This design was run with modified .lib files in place of the original ASAP7 PDK's. Gate delays, capacitances and power were changed (see the excerpt below), so these are not the results of the original ASAP7. The PDK's .lef, .gds and wire RC files are unchanged.

--- config.mk ---
export PLATFORM = asap7
export DESIGN_NAME = ddr3_user_port_arbiter
export DESIGN_NICKNAME = d
export VERILOG_FILES = /design/src/rtl/ddr3_user_port_arbiter.sv
export SDC_FILE = /design/constraint.sdc
export NUM_CORES = 1
export LEC_CHECK = 0
export ABC_CLOCK_PERIOD_IN_PS = 320
export BC_NLDM_LIB_FILES = /design/modified/asap7sc7p5t_AO_RVT_FF_nldm_211120.lib /design/modified/asap7sc7p5t_INVBUF_RVT_FF_nldm_220122.lib /design/modified/asap7sc7p5t_OA_RVT_FF_nldm_211120.lib /design/modified/asap7sc7p5t_SIMPLE_RVT_FF_nldm_211120.lib /design/modified/asap7sc7p5t_SEQ_RVT_FF_nldm_220123.lib
export BUFFER_PORTS_ARGS = -buffer_cell BUFx2_ASAP7_75t_R
export CAP_MARGIN = 20
export CORE_UTILIZATION = 40
export CORNER = BC
export DETAILED_ROUTE_END_ITERATION = 7
export HOLD_SLACK_MARGIN = 5.0
export PLACE_DENSITY = 0.74
export SLEW_MARGIN = 15
export SYNTH_ARGS = -nofsm -noshare
export SYNTH_HDL_FRONTEND = slang
export SYNTH_SLANG_ARGS = --single-unit
--- constraint.sdc ---
# times in ps, capacitances in fF
create_clock -name clk -period 320 [get_ports clk]
set_input_delay 32 -clock clk [delete_from_list [all_inputs] [get_ports clk]]
set_output_delay 32 -clock clk [all_outputs]
set_load 5 [all_outputs]
--- src/rtl/ddr3_user_port_arbiter.sv ---
// Two-port round-robin arbiter sharing the ddr3_memory_controller user command path.
// Each granted command is held until the controller accepts it. Read data returns in order
// and is routed back to the port that issued the read, using a small tag FIFO.
// Optional build macro: ARB_FIXED_PRIORITY_EN (port 0 always wins when both are eligible).
module ddr3_user_port_arbiter #(
  parameter int unsigned ADDR_W       = 18,
  parameter int unsigned DQ_W         = 16,
  parameter int unsigned RD_TAG_DEPTH = 4
) (
  input  logic              clk,
  input  logic              reset,
  input  logic              p0_req,
  input  logic              p0_we,
  input  logic [ADDR_W-1:0] p0_addr,
  input  logic [DQ_W-1:0]   p0_wdata,
  input  logic              p1_req,
  input  logic              p1_we,
  input  logic [ADDR_W-1:0] p1_addr,
  input  logic [DQ_W-1:0]   p1_wdata,
  output logic              p0_ack,
  output logic              p1_ack,
  output logic              p0_rvalid,
  output logic              p1_rvalid,
  output logic [DQ_W-1:0]   rdata,
  output logic              write_enable,
  output logic              read_enable,
  output logic [ADDR_W-1:0] i_user_data_address,
  output logic [DQ_W-1:0]   data_to_ram,
  input  logic              ctl_accept,
  input  logic              ctl_rd_valid,
  input  logic [DQ_W-1:0]   data_from_ram,
  output logic              rd_err
);

  localparam int unsigned PtrW = $clog2(RD_TAG_DEPTH);
  localparam int unsigned CntW = PtrW + 1;
  localparam logic [CntW-1:0] FullCnt = CntW'(RD_TAG_DEPTH);

  typedef enum logic [0:0] {StIdle, StIssue} state_e;

  state_e              state_q, state_d;
  logic                win_q, win_d;
  logic                last_grant_q, last_grant_d;
  logic                write_enable_q, write_enable_d;
  logic                read_enable_q, read_enable_d;
  logic [ADDR_W-1:0]   addr_q, addr_d;
  logic [DQ_W-1:0]     wdata_q, wdata_d;
  logic                p0_ack_q, p0_ack_d;
  logic                p1_ack_q, p1_ack_d;
  logic                p0_rvalid_q, p0_rvalid_d;
  logic                p1_rvalid_q, p1_rvalid_d;
  logic [DQ_W-1:0]     rdata_q, rdata_d;
  logic                rd_err_q, rd_err_d;
  logic [RD_TAG_DEPTH-1:0] tag_q, tag_d;
  logic [PtrW-1:0]     wr_ptr_q, wr_ptr_d;
  logic [PtrW-1:0]     rd_ptr_q, rd_ptr_d;
  logic [CntW-1:0]     cnt_q, cnt_d;

  logic fifo_full;
  logic fifo_empty;
  logic elig0;
  logic elig1;
  logic pick1;
  logic push;
  logic pop;

  assign fifo_full  = (cnt_q == FullCnt);
  assign fifo_empty = (cnt_q == '0);

  // A read cannot be granted while every tag slot is still waiting for its data.
  assign elig0 = p0_req && (p0_we || !fifo_full);
  assign elig1 = p1_req && (p1_we || !fifo_full);

`ifdef ARB_FIXED_PRIORITY_EN
  assign pick1 = !elig0;
`else
  // On a tie the port that did not win last time goes first.
  assign pick1 = elig1 && (!elig0 || !last_grant_q);
`endif

  // Arbitration FSM: grant in idle, hold the command until the controller accepts it.
  always_comb begin
    state_d        = state_q;
    win_d          = win_q;
    last_grant_d   = last_grant_q;
    write_enable_d = write_enable_q;
    read_enable_d  = read_enable_q;
    addr_d         = addr_q;
    wdata_d        = wdata_q;
    p0_ack_d       = 1'b0;
    p1_ack_d       = 1'b0;
    push           = 1'b0;
    unique case (state_q)
      StIdle: begin
        if (elig0 || elig1) begin
          win_d          = pick1;
          write_enable_d = pick1 ? p1_we : p0_we;
          read_enable_d  = pick1 ? !p1_we : !p0_we;
          addr_d         = pick1 ? p1_addr : p0_addr;
          wdata_d        = pick1 ? p1_wdata : p0_wdata;
          state_d        = StIssue;
        end
      end
      StIssue: begin
        if (ctl_accept) begin
          write_enable_d = 1'b0;
          read_enable_d  = 1'b0;
          p0_ack_d       = !win_q;
          p1_ack_d       = win_q;
          last_grant_d   = win_q;
          push           = read_enable_q;
          state_d        = StIdle;
        end
      end
      default: state_d = StIdle;
    endcase
  end

  // Read tag FIFO: push the winner on each accepted read, pop and route on each return.
  always_comb begin
    tag_d       = tag_q;
    wr_ptr_d    = wr_ptr_q;
    rd_ptr_d    = rd_ptr_q;
    cnt_d       = cnt_q;
    rdata_d     = rdata_q;
    rd_err_d    = rd_err_q;
    p0_rvalid_d = 1'b0;
    p1_rvalid_d = 1'b0;
    pop         = 1'b0;
    if (ctl_rd_valid) begin
      if (!fifo_empty) begin
        pop         = 1'b1;
        rdata_d     = data_from_ram;
        p0_rvalid_d = !tag_q[rd_ptr_q];
        p1_rvalid_d = tag_q[rd_ptr_q];
        rd_ptr_d    = rd_ptr_q + PtrW'(1);
      end else begin
        // Data with nobody waiting for it: drop it and remember the protocol error.
        rd_err_d = 1'b1;
      end
    end
    if (push) begin
      tag_d[wr_ptr_q] = win_q;
      wr_ptr_d        = wr_ptr_q + PtrW'(1);
    end
    unique case ({push, pop})
      2'b10:   cnt_d = cnt_q + CntW'(1);
      2'b01:   cnt_d = cnt_q - CntW'(1);
      default: cnt_d = cnt_q;
    endcase
  end

  // State registers; reset abandons any in-flight command and empties the FIFO.
  always_ff @(posedge clk) begin
    if (reset) begin
      state_q        <= StIdle;
      win_q          <= 1'b0;
      last_grant_q   <= 1'b1;
      write_enable_q <= 1'b0;
      read_enable_q  <= 1'b0;
      addr_q         <= '0;
      wdata_q        <= '0;
      p0_ack_q       <= 1'b0;
      p1_ack_q       <= 1'b0;
      p0_rvalid_q    <= 1'b0;
      p1_rvalid_q    <= 1'b0;
      rdata_q        <= '0;
      rd_err_q       <= 1'b0;
      tag_q          <= '0;
      wr_ptr_q       <= '0;
      rd_ptr_q       <= '0;
      cnt_q          <= '0;
    end else begin
      state_q        <= state_d;
      win_q          <= win_d;
      last_grant_q   <= last_grant_d;
      write_enable_q <= write_enable_d;
      read_enable_q  <= read_enable_d;
      addr_q         <= addr_d;
      wdata_q        <= wdata_d;
      p0_ack_q       <= p0_ack_d;
      p1_ack_q       <= p1_ack_d;
      p0_rvalid_q    <= p0_rvalid_d;
      p1_rvalid_q    <= p1_rvalid_d;
      rdata_q        <= rdata_d;
      rd_err_q       <= rd_err_d;
      tag_q          <= tag_d;
      wr_ptr_q       <= wr_ptr_d;
      rd_ptr_q       <= rd_ptr_d;
      cnt_q          <= cnt_d;
    end
  end

  assign p0_ack              = p0_ack_q;
  assign p1_ack              = p1_ack_q;
  assign p0_rvalid           = p0_rvalid_q;
  assign p1_rvalid           = p1_rvalid_q;
  assign rdata               = rdata_q;
  assign write_enable        = write_enable_q;
  assign read_enable         = read_enable_q;
  assign i_user_data_address = addr_q;
  assign data_to_ram         = wdata_q;
  assign rd_err              = rd_err_q;

endmodule

--- asap7_excerpts/config.mk ---
# Excerpt of asap7/config.mk
# The design's config.mk overrides what is set with ?=.
export DONT_USE_CELLS          = *x1p*_ASAP7* *xp*_ASAP7*
export DONT_USE_CELLS          += SDF* ICG*
export IO_PLACER_H             ?= M4
export IO_PLACER_V             ?= M5
export PLACE_DENSITY ?= 0.60
export MIN_ROUTING_LAYER       ?= M2
export MIN_CLK_ROUTING_LAYER   ?= M4
export MAX_ROUTING_LAYER       ?= M7
--- asap7_excerpts/tech.lef ---
# Excerpt of asap7/lef/asap7_tech_1x_201209.lef
LAYER M2
  TYPE ROUTING ;
  DIRECTION HORIZONTAL ;
  WIDTH 0.018 ;
  PITCH 0.045 0.036 ;
END M2
LAYER M3
  TYPE ROUTING ;
  DIRECTION VERTICAL ;
  PITCH 0.036 ;
  WIDTH 0.018 ;
END M3
LAYER M4
  TYPE ROUTING ;
  DIRECTION HORIZONTAL ;
  PITCH 0.048 ;
  WIDTH 0.024 ;
END M4
LAYER M5
  TYPE ROUTING ;
  DIRECTION VERTICAL ;
  PITCH 0.048 ;
  WIDTH 0.024 ;
END M5
LAYER M6
  TYPE ROUTING ;
  DIRECTION HORIZONTAL ;
  PITCH 0.064 ;
  WIDTH 0.032 ;
END M6
LAYER M7
  TYPE ROUTING ;
  DIRECTION VERTICAL ;
  PITCH 0.064 ;
  WIDTH 0.032 ;
  TYPE ROUTING ;
  DIRECTION VERTICAL ;
END M7
# Excerpt of asap7/lef/asap7sc7p5t_28_R_1x_220121a.lef
SITE asap7sc7p5t
  CLASS CORE ;
  SIZE 0.054 BY 0.270 ;
END asap7sc7p5t
--- asap7_excerpts/setRC.tcl ---
# Excerpt of asap7/setRC.tcl
# Resistance in kohm and capacitance in fF, per um of wire. Final timing uses extracted values instead.
set_layer_rc -layer M2 -resistance 4.62311E-02 -capacitance 1.84542E-01
set_layer_rc -layer M3 -resistance 3.63251E-02 -capacitance 1.53955E-01
set_layer_rc -layer M4 -resistance 2.03083E-02 -capacitance 1.89434E-01
set_layer_rc -layer M5 -resistance 1.93005E-02 -capacitance 1.71593E-01
set_layer_rc -layer M6 -resistance 1.18619E-02 -capacitance 1.76146E-01
set_layer_rc -layer M7 -resistance 1.25311E-02 -capacitance 1.47030E-01
set_wire_rc -signal -resistance 3.23151E-02 -capacitance 1.73323E-01
set_wire_rc -clock -resistance 5.13971E-02 -capacitance 1.44549E-01
--- asap7_excerpts/modified/cells.lib ---
/* modified .lib: these are not the original PDK's values */
/* An excerpt, not the whole library; the values are the modified ones that the flow read. Cells:
   for some kinds of gate, the type with the most total area after synthesis. It also covers part of
   the worst setup path after layout. Delay tables are given for some arcs of that path, cut to the
   rows and columns near its slews and loads. Of an arc's conditions, only those that set its delay
   on the path are kept. The other tables are samples, cut to their first index points. All files
   have the units and conditions of the first. Everything else is left out. */
/* /design/modified/asap7sc7p5t_AO_RVT_FF_nldm_211120.lib (modified) */
library (asap7sc7p5t_AO_RVT_FF_nldm_211120) {
  delay_model : table_lookup;
  capacitive_load_unit (1,ff);
  leakage_power_unit : "1pW";
  time_unit : "1ps";
  voltage_unit : "1V";
  nom_voltage : 0.77;
  lu_table_template (delay_template_7x7_x1) {
    variable_1 : input_net_transition;
    variable_2 : total_output_net_capacitance;
  }
  cell (AO221x1_ASAP7_75t_R) {
    area : 0.1458;
    pin (Y) {
      direction : output;
      function : "(A1 * A2) + (B1 * B2) + (C)";
      max_capacitance : 46.08;
      timing () {
        related_pin : "B1";
        timing_sense : positive_unate;
        timing_type : combinational;
        when : "(A1 * !A2 * B2 * !C)";
        cell_fall (delay_template_7x7_x1) {
          index_1 ("5, 10, 20, 40");
          index_2 ("0.72, 1.44, 2.88");
          values ( \
            "21.7848, 24.7235, 29.6108", \
            "23.2, 26.1372, 31.0176", \
            "26.4304, 29.3434, 34.2242", \
            "31.6027, 34.5676, 39.614" \
          );
        }
      }
    }
    pin (A1) {
      direction : input;
      capacitance : 0.456226;
    }
    pin (A2) {
      direction : input;
      capacitance : 0.426484;
    }
    pin (B1) {
      direction : input;
      capacitance : 0.496278;
    }
    pin (B2) {
      direction : input;
      capacitance : 0.4677;
    }
    pin (C) {
      direction : input;
      capacitance : 0.464938;
    }
  }
  cell (AOI21x1_ASAP7_75t_R) {
    area : 0.11664;
    leakage_power () {
      value : 42.0122;
    }
    pin (Y) {
      direction : output;
      function : "(!A1 * !B) + (!A2 * !B)";
      max_capacitance : 23.04;
    }
    pin (A1) {
      direction : input;
      capacitance : 1.07862;
    }
    pin (A2) {
      direction : input;
      capacitance : 0.9481;
    }
    pin (B) {
      direction : input;
      capacitance : 1.08021;
    }
  }
}
/* /design/modified/asap7sc7p5t_INVBUF_RVT_FF_nldm_220122.lib (modified) */
library (asap7sc7p5t_INVBUF_RVT_FF_nldm_211120) {
  lu_table_template (delay_template_7x7_x1) {
    variable_1 : input_net_transition;
    variable_2 : total_output_net_capacitance;
  }
  power_lut_template (power_template_7x7_x1) {
    variable_1 : input_transition_time;
    variable_2 : total_output_net_capacitance;
  }
  cell (BUFx2_ASAP7_75t_R) {
    area : 0.0729;
    leakage_power () {
      value : 56.5361;
    }
    pin (Y) {
      direction : output;
      function : "A";
      max_capacitance : 92.16;
    }
    pin (A) {
      direction : input;
      capacitance : 0.559731;
    }
  }
  cell (BUFx3_ASAP7_75t_R) {
    area : 0.08748;
    pin (Y) {
      direction : output;
      function : "A";
      max_capacitance : 92.16;
      timing () {
        related_pin : "A";
        timing_sense : positive_unate;
        timing_type : combinational;
        cell_fall (delay_template_7x7_x1) {
          index_1 ("20, 40");
          index_2 ("23.04, 46.08, 92.16");
          values ( \
            "40.7056, 61.4533, 102.875", \
            "46.4712, 67.2299, 108.607" \
          );
        }
      }
    }
    pin (A) {
      direction : input;
      capacitance : 0.672708;
    }
  }
  cell (INVx1_ASAP7_75t_R) {
    area : 0.04374;
    leakage_power () {
      value : 25.4406;
    }
    pin (Y) {
      direction : output;
      function : "!A";
      max_capacitance : 46.08;
      timing () {
        related_pin : "A";
        timing_sense : negative_unate;
        timing_type : combinational;
        cell_rise (delay_template_7x7_x1) {
          index_1 ("5, 10");
          index_2 ("0.72, 1.44, 2.88");
          values ( \
            "5.0451, 6.96343, 10.7198", \
            "6.48081, 8.59696, 12.3364" \
          );
        }
      }
      internal_power () {
        related_pin : "A";
        rise_power (power_template_7x7_x1) {
          index_1 ("5, 10, 20");
          index_2 ("0.72, 1.44, 2.88");
          values ( \
            "0.196704, 0.202587, 0.207414", \
            "0.189392, 0.192932, 0.196516", \
            "0.191946, 0.193329, 0.194484" \
          );
        }
      }
    }
    pin (A) {
      direction : input;
      capacitance : 0.902505;
    }
  }
}
/* /design/modified/asap7sc7p5t_OA_RVT_FF_nldm_211120.lib (modified) */
library (asap7sc7p5t_OA_RVT_FF_nldm_211120) {
  lu_table_template (delay_template_7x7_x1) {
    variable_1 : input_net_transition;
    variable_2 : total_output_net_capacitance;
  }
  power_lut_template (power_template_7x7_x1) {
    variable_1 : input_transition_time;
    variable_2 : total_output_net_capacitance;
  }
  cell (OA211x2_ASAP7_75t_R) {
    area : 0.11664;
    pin (Y) {
      direction : output;
      function : "(A1 * B * C) + (A2 * B * C)";
      max_capacitance : 92.16;
      timing () {
        related_pin : "C";
        timing_sense : positive_unate;
        timing_type : combinational;
        when : "(A1 * A2 * B)";
        cell_fall (delay_template_7x7_x1) {
          index_1 ("10, 20, 40");
          index_2 ("1.44, 2.88");
          values ( \
            "43.2926, 47.6983", \
            "48.2465, 52.6596", \
            "58.9595, 63.3756" \
          );
        }
      }
    }
    pin (A1) {
      direction : input;
      capacitance : 0.541166;
    }
    pin (A2) {
      direction : input;
      capacitance : 0.570419;
    }
    pin (B) {
      direction : input;
      capacitance : 0.437017;
    }
    pin (C) {
      direction : input;
      capacitance : 0.447261;
    }
  }
  cell (OA21x2_ASAP7_75t_R) {
    area : 0.10206;
    leakage_power () {
      value : 80.5072;
    }
    pin (Y) {
      direction : output;
      function : "(A1 * B) + (A2 * B)";
      max_capacitance : 92.16;
      internal_power () {
        related_pin : "B";
        when : "(!A1 * A2)";
        rise_power (power_template_7x7_x1) {
          index_1 ("5, 10, 20");
          index_2 ("1.44, 2.88, 5.76");
          values ( \
            "0.271953, 0.284538, 0.298563", \
            "0.264563, 0.276313, 0.291083", \
            "0.258606, 0.267015, 0.272194" \
          );
        }
      }
    }
    pin (A1) {
      direction : input;
      capacitance : 0.618357;
    }
    pin (A2) {
      direction : input;
      capacitance : 0.64849;
    }
    pin (B) {
      direction : input;
      capacitance : 0.636321;
    }
  }
}
/* /design/modified/asap7sc7p5t_SIMPLE_RVT_FF_nldm_211120.lib (modified) */
library (asap7sc7p5t_SIMPLE_RVT_FF_nldm_250407) {
  lu_table_template (delay_template_7x7) {
    variable_1 : input_net_transition;
    variable_2 : total_output_net_capacitance;
  }
  cell (AND3x1_ASAP7_75t_R) {
    area : 0.08748;
    cell_leakage_power : 36.1101;
    leakage_power () {
      value : 36.1101;
    }
    pin (Y) {
      direction : output;
      function : "(A * B * C)";
      max_capacitance : 46.08;
      timing () {
        related_pin : "A";
        timing_sense : positive_unate;
        timing_type : combinational;
        cell_rise (delay_template_7x7) {
          index_1 ("5, 10");
          index_2 ("0.72, 1.44, 2.88");
          values ( \
            "25.0137, 29.079, 36.0209", \
            "27.0078, 31.0506, 37.9816" \
          );
        }
      }
    }
    pin (A) {
      direction : input;
      capacitance : 0.672922;
    }
    pin (B) {
      direction : input;
      capacitance : 0.63082;
    }
    pin (C) {
      direction : input;
      capacitance : 0.66478;
    }
  }
  cell (NAND2x1_ASAP7_75t_R) {
    area : 0.08748;
    cell_leakage_power : 59.8787;
    leakage_power () {
      value : 59.8787;
    }
    pin (Y) {
      direction : output;
      function : "(!A) + (!B)";
      max_capacitance : 46.08;
    }
    pin (A) {
      direction : input;
      capacitance : 1.34872;
    }
    pin (B) {
      direction : input;
      capacitance : 1.35069;
    }
  }
  cell (NAND2x2_ASAP7_75t_R) {
    area : 0.1458;
    pin (Y) {
      direction : output;
      function : "(!A) + (!B)";
      max_capacitance : 92.16;
      timing () {
        related_pin : "B";
        timing_sense : negative_unate;
        timing_type : combinational;
        cell_fall (delay_template_7x7) {
          index_1 ("10, 20, 40");
          index_2 ("1.44, 2.88, 5.76, 11.52");
          values ( \
            "7.41404, 9.57967, 13.1317, 20.0209", \
            "8.96673, 11.8261, 16.3614, 23.6086", \
            "10.7232, 14.5437, 20.5687, 29.9029" \
          );
        }
      }
    }
    pin (A) {
      direction : input;
      capacitance : 2.62386;
    }
    pin (B) {
      direction : input;
      capacitance : 2.7772;
    }
  }
  cell (NOR2x1_ASAP7_75t_R) {
    area : 0.08748;
    cell_leakage_power : 22.019;
    leakage_power () {
      value : 22.019;
    }
    pin (Y) {
      direction : output;
      function : "(!A * !B)";
      max_capacitance : 46.08;
      timing () {
        related_pin : "A";
        timing_sense : negative_unate;
        timing_type : combinational;
        cell_rise (delay_template_7x7) {
          index_1 ("5, 10, 20");
          index_2 ("0.72, 1.44, 2.88");
          values ( \
            "10.9144, 13.9532, 19.8966", \
            "12.8749, 16.0107, 21.9838", \
            "15.4006, 19.1393, 25.7764" \
          );
        }
      }
    }
    pin (A) {
      direction : input;
      capacitance : 1.28554;
    }
    pin (B) {
      direction : input;
      capacitance : 1.30294;
    }
  }
  cell (OR2x4_ASAP7_75t_R) {
    area : 0.11664;
    pin (Y) {
      direction : output;
      function : "(A) + (B)";
      max_capacitance : 184.32;
      timing () {
        related_pin : "B";
        timing_sense : positive_unate;
        timing_type : combinational;
        cell_fall (delay_template_7x7) {
          index_1 ("40, 80, 160");
          index_2 ("2.88, 5.76");
          values ( \
            "37.5484, 40.757", \
            "47.2059, 50.587", \
            "60.4411, 64.1008" \
          );
        }
      }
    }
    pin (A) {
      direction : input;
      capacitance : 0.693349;
    }
    pin (B) {
      direction : input;
      capacitance : 0.692027;
    }
  }
  cell (OR3x1_ASAP7_75t_R) {
    area : 0.08748;
    cell_leakage_power : 34.2191;
    leakage_power () {
      value : 34.2191;
    }
    pin (Y) {
      direction : output;
      function : "(A) + (B) + (C)";
      max_capacitance : 46.08;
    }
    pin (A) {
      direction : input;
      capacitance : 0.790971;
    }
    pin (B) {
      direction : input;
      capacitance : 0.741956;
    }
    pin (C) {
      direction : input;
      capacitance : 0.781984;
    }
  }
  cell (XNOR2x2_ASAP7_75t_R) {
    area : 0.16038;
    cell_leakage_power : 92.619;
    leakage_power () {
      value : 92.619;
    }
    pin (Y) {
      direction : output;
      function : "(A * B) + (!A * !B)";
      max_capacitance : 92.16;
      timing () {
        related_pin : "A";
        timing_sense : non_unate;
        timing_type : combinational;
        cell_rise (delay_template_7x7) {
          index_1 ("5, 10");
          index_2 ("1.44, 2.88");
          values ( \
            "25.2971, 28.0633", \
            "26.7067, 29.4795" \
          );
        }
      }
    }
    pin (A) {
      direction : input;
      capacitance : 1.42856;
    }
    pin (B) {
      direction : input;
      capacitance : 1.33893;
    }
  }
}
/* /design/modified/asap7sc7p5t_SEQ_RVT_FF_nldm_220123.lib (modified) */
library (asap7sc7p5t_SEQ_RVT_FF_nldm_220123) {
  lu_table_template (delay_template_7x7) {
    variable_1 : input_net_transition;
    variable_2 : total_output_net_capacitance;
  }
  power_lut_template (passive_power_template_7x1) {
    variable_1 : input_transition_time;
  }
  cell (DFFHQNx1_ASAP7_75t_R) {
    area : 0.2916;
    leakage_power () {
      value : 123.572;
    }
    pin (QN) {
      direction : output;
      function : "IQN";
      max_capacitance : 46.08;
      timing () {
        related_pin : "CLK";
        timing_sense : non_unate;
        timing_type : rising_edge;
        cell_rise (delay_template_7x7) {
          index_1 ("10, 20");
          index_2 ("2.88, 5.76");
          values ( \
            "48.4794, 58.5302", \
            "51.3378, 61.3677" \
          );
        }
      }
    }
    pin (CLK) {
      direction : input;
      capacitance : 0.448929;
      internal_power () {
        when : "(!D * !QN)";
        fall_power (passive_power_template_7x1) {
          index_1 ("5, 10");
          values ( \
            "1.1752, 1.16571" \
          );
        }
      }
    }
    pin (D) {
      direction : input;
      capacitance : 0.534361;
    }
    ff (IQN,IQNN) {
      clocked_on : "CLK";
      next_state : "!D";
    }
  }
}
The following results are with the modified .lib, not the original.
* Cells and area after synthesis, for the excerpt's cell types
Cells by type:
- DFFHQNx1 | count 71, area of all instances 20.704 um^2
- OA21x2 | count 107, area of all instances 10.920 um^2
- INVx1 | count 72, area of all instances 3.149 um^2
- OA211x2 | count 22, area of all instances 2.566 um^2
- OR3x1 | count 26, area of all instances 2.274 um^2
- BUFx2 | count 24, area of all instances 1.750 um^2
- AND3x1 | count 9, area of all instances 0.787 um^2
- NAND2x1 | count 8, area of all instances 0.700 um^2
- XNOR2x2 | count 4, area of all instances 0.642 um^2
- AOI21x1 | count 3, area of all instances 0.350 um^2
- NOR2x1 | count 4, area of all instances 0.350 um^2
- AO221x1 | count 1, area of all instances 0.146 um^2
- NAND2x2 | count 1, area of all instances 0.146 um^2
- OR2x4 | count 1, area of all instances 0.117 um^2
- other types (11) | count 65, area of all instances 6.751 um^2
- total | count 418, area of all instances 51.351 um^2

* Cell delays on the worst setup path of the routed design
Loads are pin plus wire capacitance. Wire resistance can move a delay away from a plain table lookup.
Launch: path kind flip-flop to flip-flop, launch clock arrival 53.4 ps
Arc by arc:
- DFFHQNx1 | arc CLK->QN, edges rise->rise, input wire delay 0.0 ps, slew at the input 18.7 ps, load 3.51 fF, cell delay 53.1 ps, output arrival 106.5 ps
- NAND2x2 | arc B->Y, edges rise->fall, input wire delay 0.2 ps, slew at the input 33.0 ps, load 5.72 fF, cell delay 18.8 ps, output arrival 125.5 ps
- OA211x2 | arc A1->Y, edges fall->fall, input wire delay 0.4 ps, slew at the input 25.5 ps, load 3.47 fF, cell delay 45.7 ps, output arrival 171.7 ps
- BUFx3 | arc A->Y, edges fall->fall, input wire delay 0.3 ps, slew at the input 25.0 ps, load 33.15 fF, cell delay 41.6 ps, output arrival 213.6 ps
- OR2x4 | arc B->Y, edges fall->fall, input wire delay 6.5 ps, slew at the input 79.5 ps, load 0.64 fF, cell delay 44.5 ps, output arrival 264.5 ps
- AO221x1 | arc B1->Y, edges fall->fall, input wire delay 0.1 ps, slew at the input 11.7 ps, load 1.74 fF, cell delay 27.6 ps, output arrival 292.2 ps
- OA211x2 | arc C->Y, edges fall->fall, input wire delay 0.1 ps, slew at the input 16.1 ps, load 0.60 fF, cell delay 43.8 ps, output arrival 336.1 ps
At the end point: arrival 336.1 ps, required time 372.4 ps, setup slack 36.3 ps

The following results are with the modified .lib, not the original.
==> results.toml <==
[synthesis]
yosys_register_bits = 71
synth_top_area_share_pct = 40.3
synth_top_area_cell = "DFFHQNx1"
synthCells = 418
ys_warn_count = 1
avgSynthCellArea_um2 = 0.123
ys_types = 25
synthTopCellsByArea = "DFFHQNx1, OA21x2, INVx1"
synth.yosys.seq_area_share_pct = 40.3
syn-cell-area_um2 = 51.4
syn-num-nets = 510

[finish]
register_area_um2 = 20.7
nNetsFinal = 652
drive_gt1_share_pct = 62.7
finalNonFillerCells = 647
multi_input_area_um2 = 24.7
fillers = 669
synthToLayoutAreaGrowth_pct = 26.1
diodes = 0

[setup_path]
crit_path_start_kind = "flip-flop"
arrival_ps = 336
cp.required_ps = 372
crit_path_max_fanout = 36
crit_type = "flip-flop to flip-flop"
reg2reg_depth = 6
rrSetupSlack_ps = 36
cp-end-kind = "flip-flop"
timing.rr.end = "write_enable$_SDFFE_PP0P_"
r2r_start = "cnt_q[1]$_SDFFE_PP0P_"

[sta]
fin_setup_tns_ps = 0
setup_viol = 0
rsz0062_at_grt = "no"
clock.fmax_ghz = 3.53
finalCritPeriodShare_pct = 88.6
fin_ws_ps = 36.3
skew_ps = 3.38
fin_crit_ps = 284
finalMaxSlewViolations = 0
hold_viol = 0
relSlewSlack_pct = 50.1
tightest_slew_ps = 160

[detailed_routing]
first_pass_iters = 2
via_per_inst = 6.24
dr_total_vias = 4038
drtIter0Drc = 75
wl_um = 1110
route.antenna.remaining_nets = 0
wl_per_cell_um = 1.71
drc = 0

[floorplan]
die_w_um = 13.3
die-area_um2 = 178
start_util_pct = 41.1
io_pins = 149
num_rows = 41
die_h_um = 13.3
coreArea_um2 = 125

[clock_tree]
clock-root-buffer = "BUFx4"
clockBufferDepth = 2
cts_tree = "done"
cts_hold_buf = 2
cts_buffers = 9
path_clk_slew_ps = 19
cts_resized = 0
cts.sinks = 71
cts_max_level = 3
clk_latency_ps = 55
post-cts-setup-buffers = 0

[global_routing]
grt_start_max_net_pins = 39
grt_pass1_vias = 3830
grt_pass1_wl_um = 1760
groute.usage.overall_pct = 7.64
overflow = 0

[outcome]
outcome = "completed"

[min_path]
whs_path_depth = 3
hp-start = "p0_we"
min_path_type = "primary input to flip-flop"
holdPathEnd = "read_enable$_SDFFE_PP0P_"

[pwr]
p_leak_nw = 28.0
peakVddDrop_uv = 8610
cellPowerDensity_nw_per_um2 = 20400
p_total_mw = 1.32

[place]
gp_congestion = 0.556
dpl.hpwl_um = 846
port_buffers = 148
place_inst = 629
place_ws_ps = 29.2

[flow_run]
maxCapViolCount = 0
placed cells by master (no fill, tap or decap), types with 8 or more instances in the layout:
cell      synthesis  layout
OA211x2          22      22
OR3x2            15      15
OR3x1            26      26
DFFHQNx1         71      71
OA21x2          107     107
BUFx3             0      12
INVx1            72      73
NAND2x1           8       8
BUFx2            24     150
AND3x1            9       9
OR2x2            19      19
BUFx4             0       9
kinds of logic after synthesis:
family          synth area share (%)
compound gates                  29.9
xor+xnor                        1.25
buf+inv                         11.5
flops                           40.3
simple gates                    17.0
worst max-delay path, stage by stage (launching register included):
cell and delay (ps):
DFFHQNx1 53, NAND2x2 19, OA211x2 46, BUFx3 42
OR2x4 44, AO221x1 28, OA211x2 44
per-layer routing:
| metal | vias up | wire length, um | share of wire (%) | global-route usage (%) |
|---|---|---|---|---|
| M7 | - | 0 | 0 | 0 |
| M6 | 0 | 0 | 0 | 0 |
| M5 | 0 | 51 | 4.6 | 3.22 |
| M4 | 67 | 170 | 15 | 5.82 |
| M3 | 277 | 435 | 39 | 12.6 |
| M2 | 2026 | 448 | 41 | 16.6 |
| M1 | 1668 | - | - | - |
final cells by class:
cell class / count / share of cell area [%]
Clock buffer: 11 / 2.27
Clock inverter: 5 / 0.518
Inverter: 72 / 4.86
Multi-Input combinational cell: 244 / 38.2
Sequential cell: 71 / 32.0
Tap cell: 82 / 3.69
Timing Repair Buffer: 162 / 18.5
cells in the mapped netlist:
master,instances
OA21x2,107
BUFx6f,7
OAI21x1,7
NOR2x1,4
NAND2x1,8
OA211x2,22
OR3x2,15
OR2x4,1
AND3x1,9
AND4x1,2
AOI21x1,3
NAND2x2,1
AO221x1,1
OR3x1,26
AOI211x1,1
AND2x2,7
OR2x2,19
XNOR2x2,4
BUFx2,24
OR4x1,2
AO21x1,3
AO32x1,1
NOR2x2,1
DFFHQNx1,71
INVx1,72
registers in the layout (all words and copies together), names as in the netlist:
name                 flops
cnt_q                    3
data_to_ram             16
i_user_data_address     18
last_grant_q             1
p0_ack                   1
p0_rvalid                1
p1_ack                   1
p1_rvalid                1
rd_err                   1
rd_ptr_q                 2
rdata                   16
read_enable              1
state_q                  1
tag_q                    4
win_q                    1
wr_ptr_q                 2
write_enable             1
report_power, final:
part / switching (mW) / internal [mW]
clock network: 0.118 / 0.115
logic: 0.197 / 0.212
registers: 0.0214 / 0.656
through the flow:
stage	utilization (%)	cell area [um^2]	hold WS, ps
floorplan	-	51.4	39.8
global placement	50.3	62.8	40.9
detailed placement	50.3	62.8	41.5
CTS	51.8	64.8	7.60
global route	51.8	64.8	6.56
finish	51.8	64.8	9.25
worst max-delay path by stage:
stage                     startpoint                           end  slack, ps  cells after the start
6_report       cnt_q[1]$_SDFFE_PP0P_     write_enable$_SDFFE_PP0P_         36                      6
5_1_grt        cnt_q[1]$_SDFFE_PP0P_     write_enable$_SDFFE_PP0P_         29                      6
4_1_cts        cnt_q[1]$_SDFFE_PP0P_     write_enable$_SDFFE_PP0P_         34                      6
3_5_place_dp   cnt_q[1]$_SDFFE_PP0P_     write_enable$_SDFFE_PP0P_         29                      6
3_3_place_gp   cnt_q[1]$_SDFFE_PP0P_     write_enable$_SDFFE_PP0P_         33                      6
2_1_floorplan  cnt_q[2]$_SDFFE_PP0P_  data_to_ram[14]$_SDFFE_PP0P_         57                      7
Power figures use the tool's default switching activity.
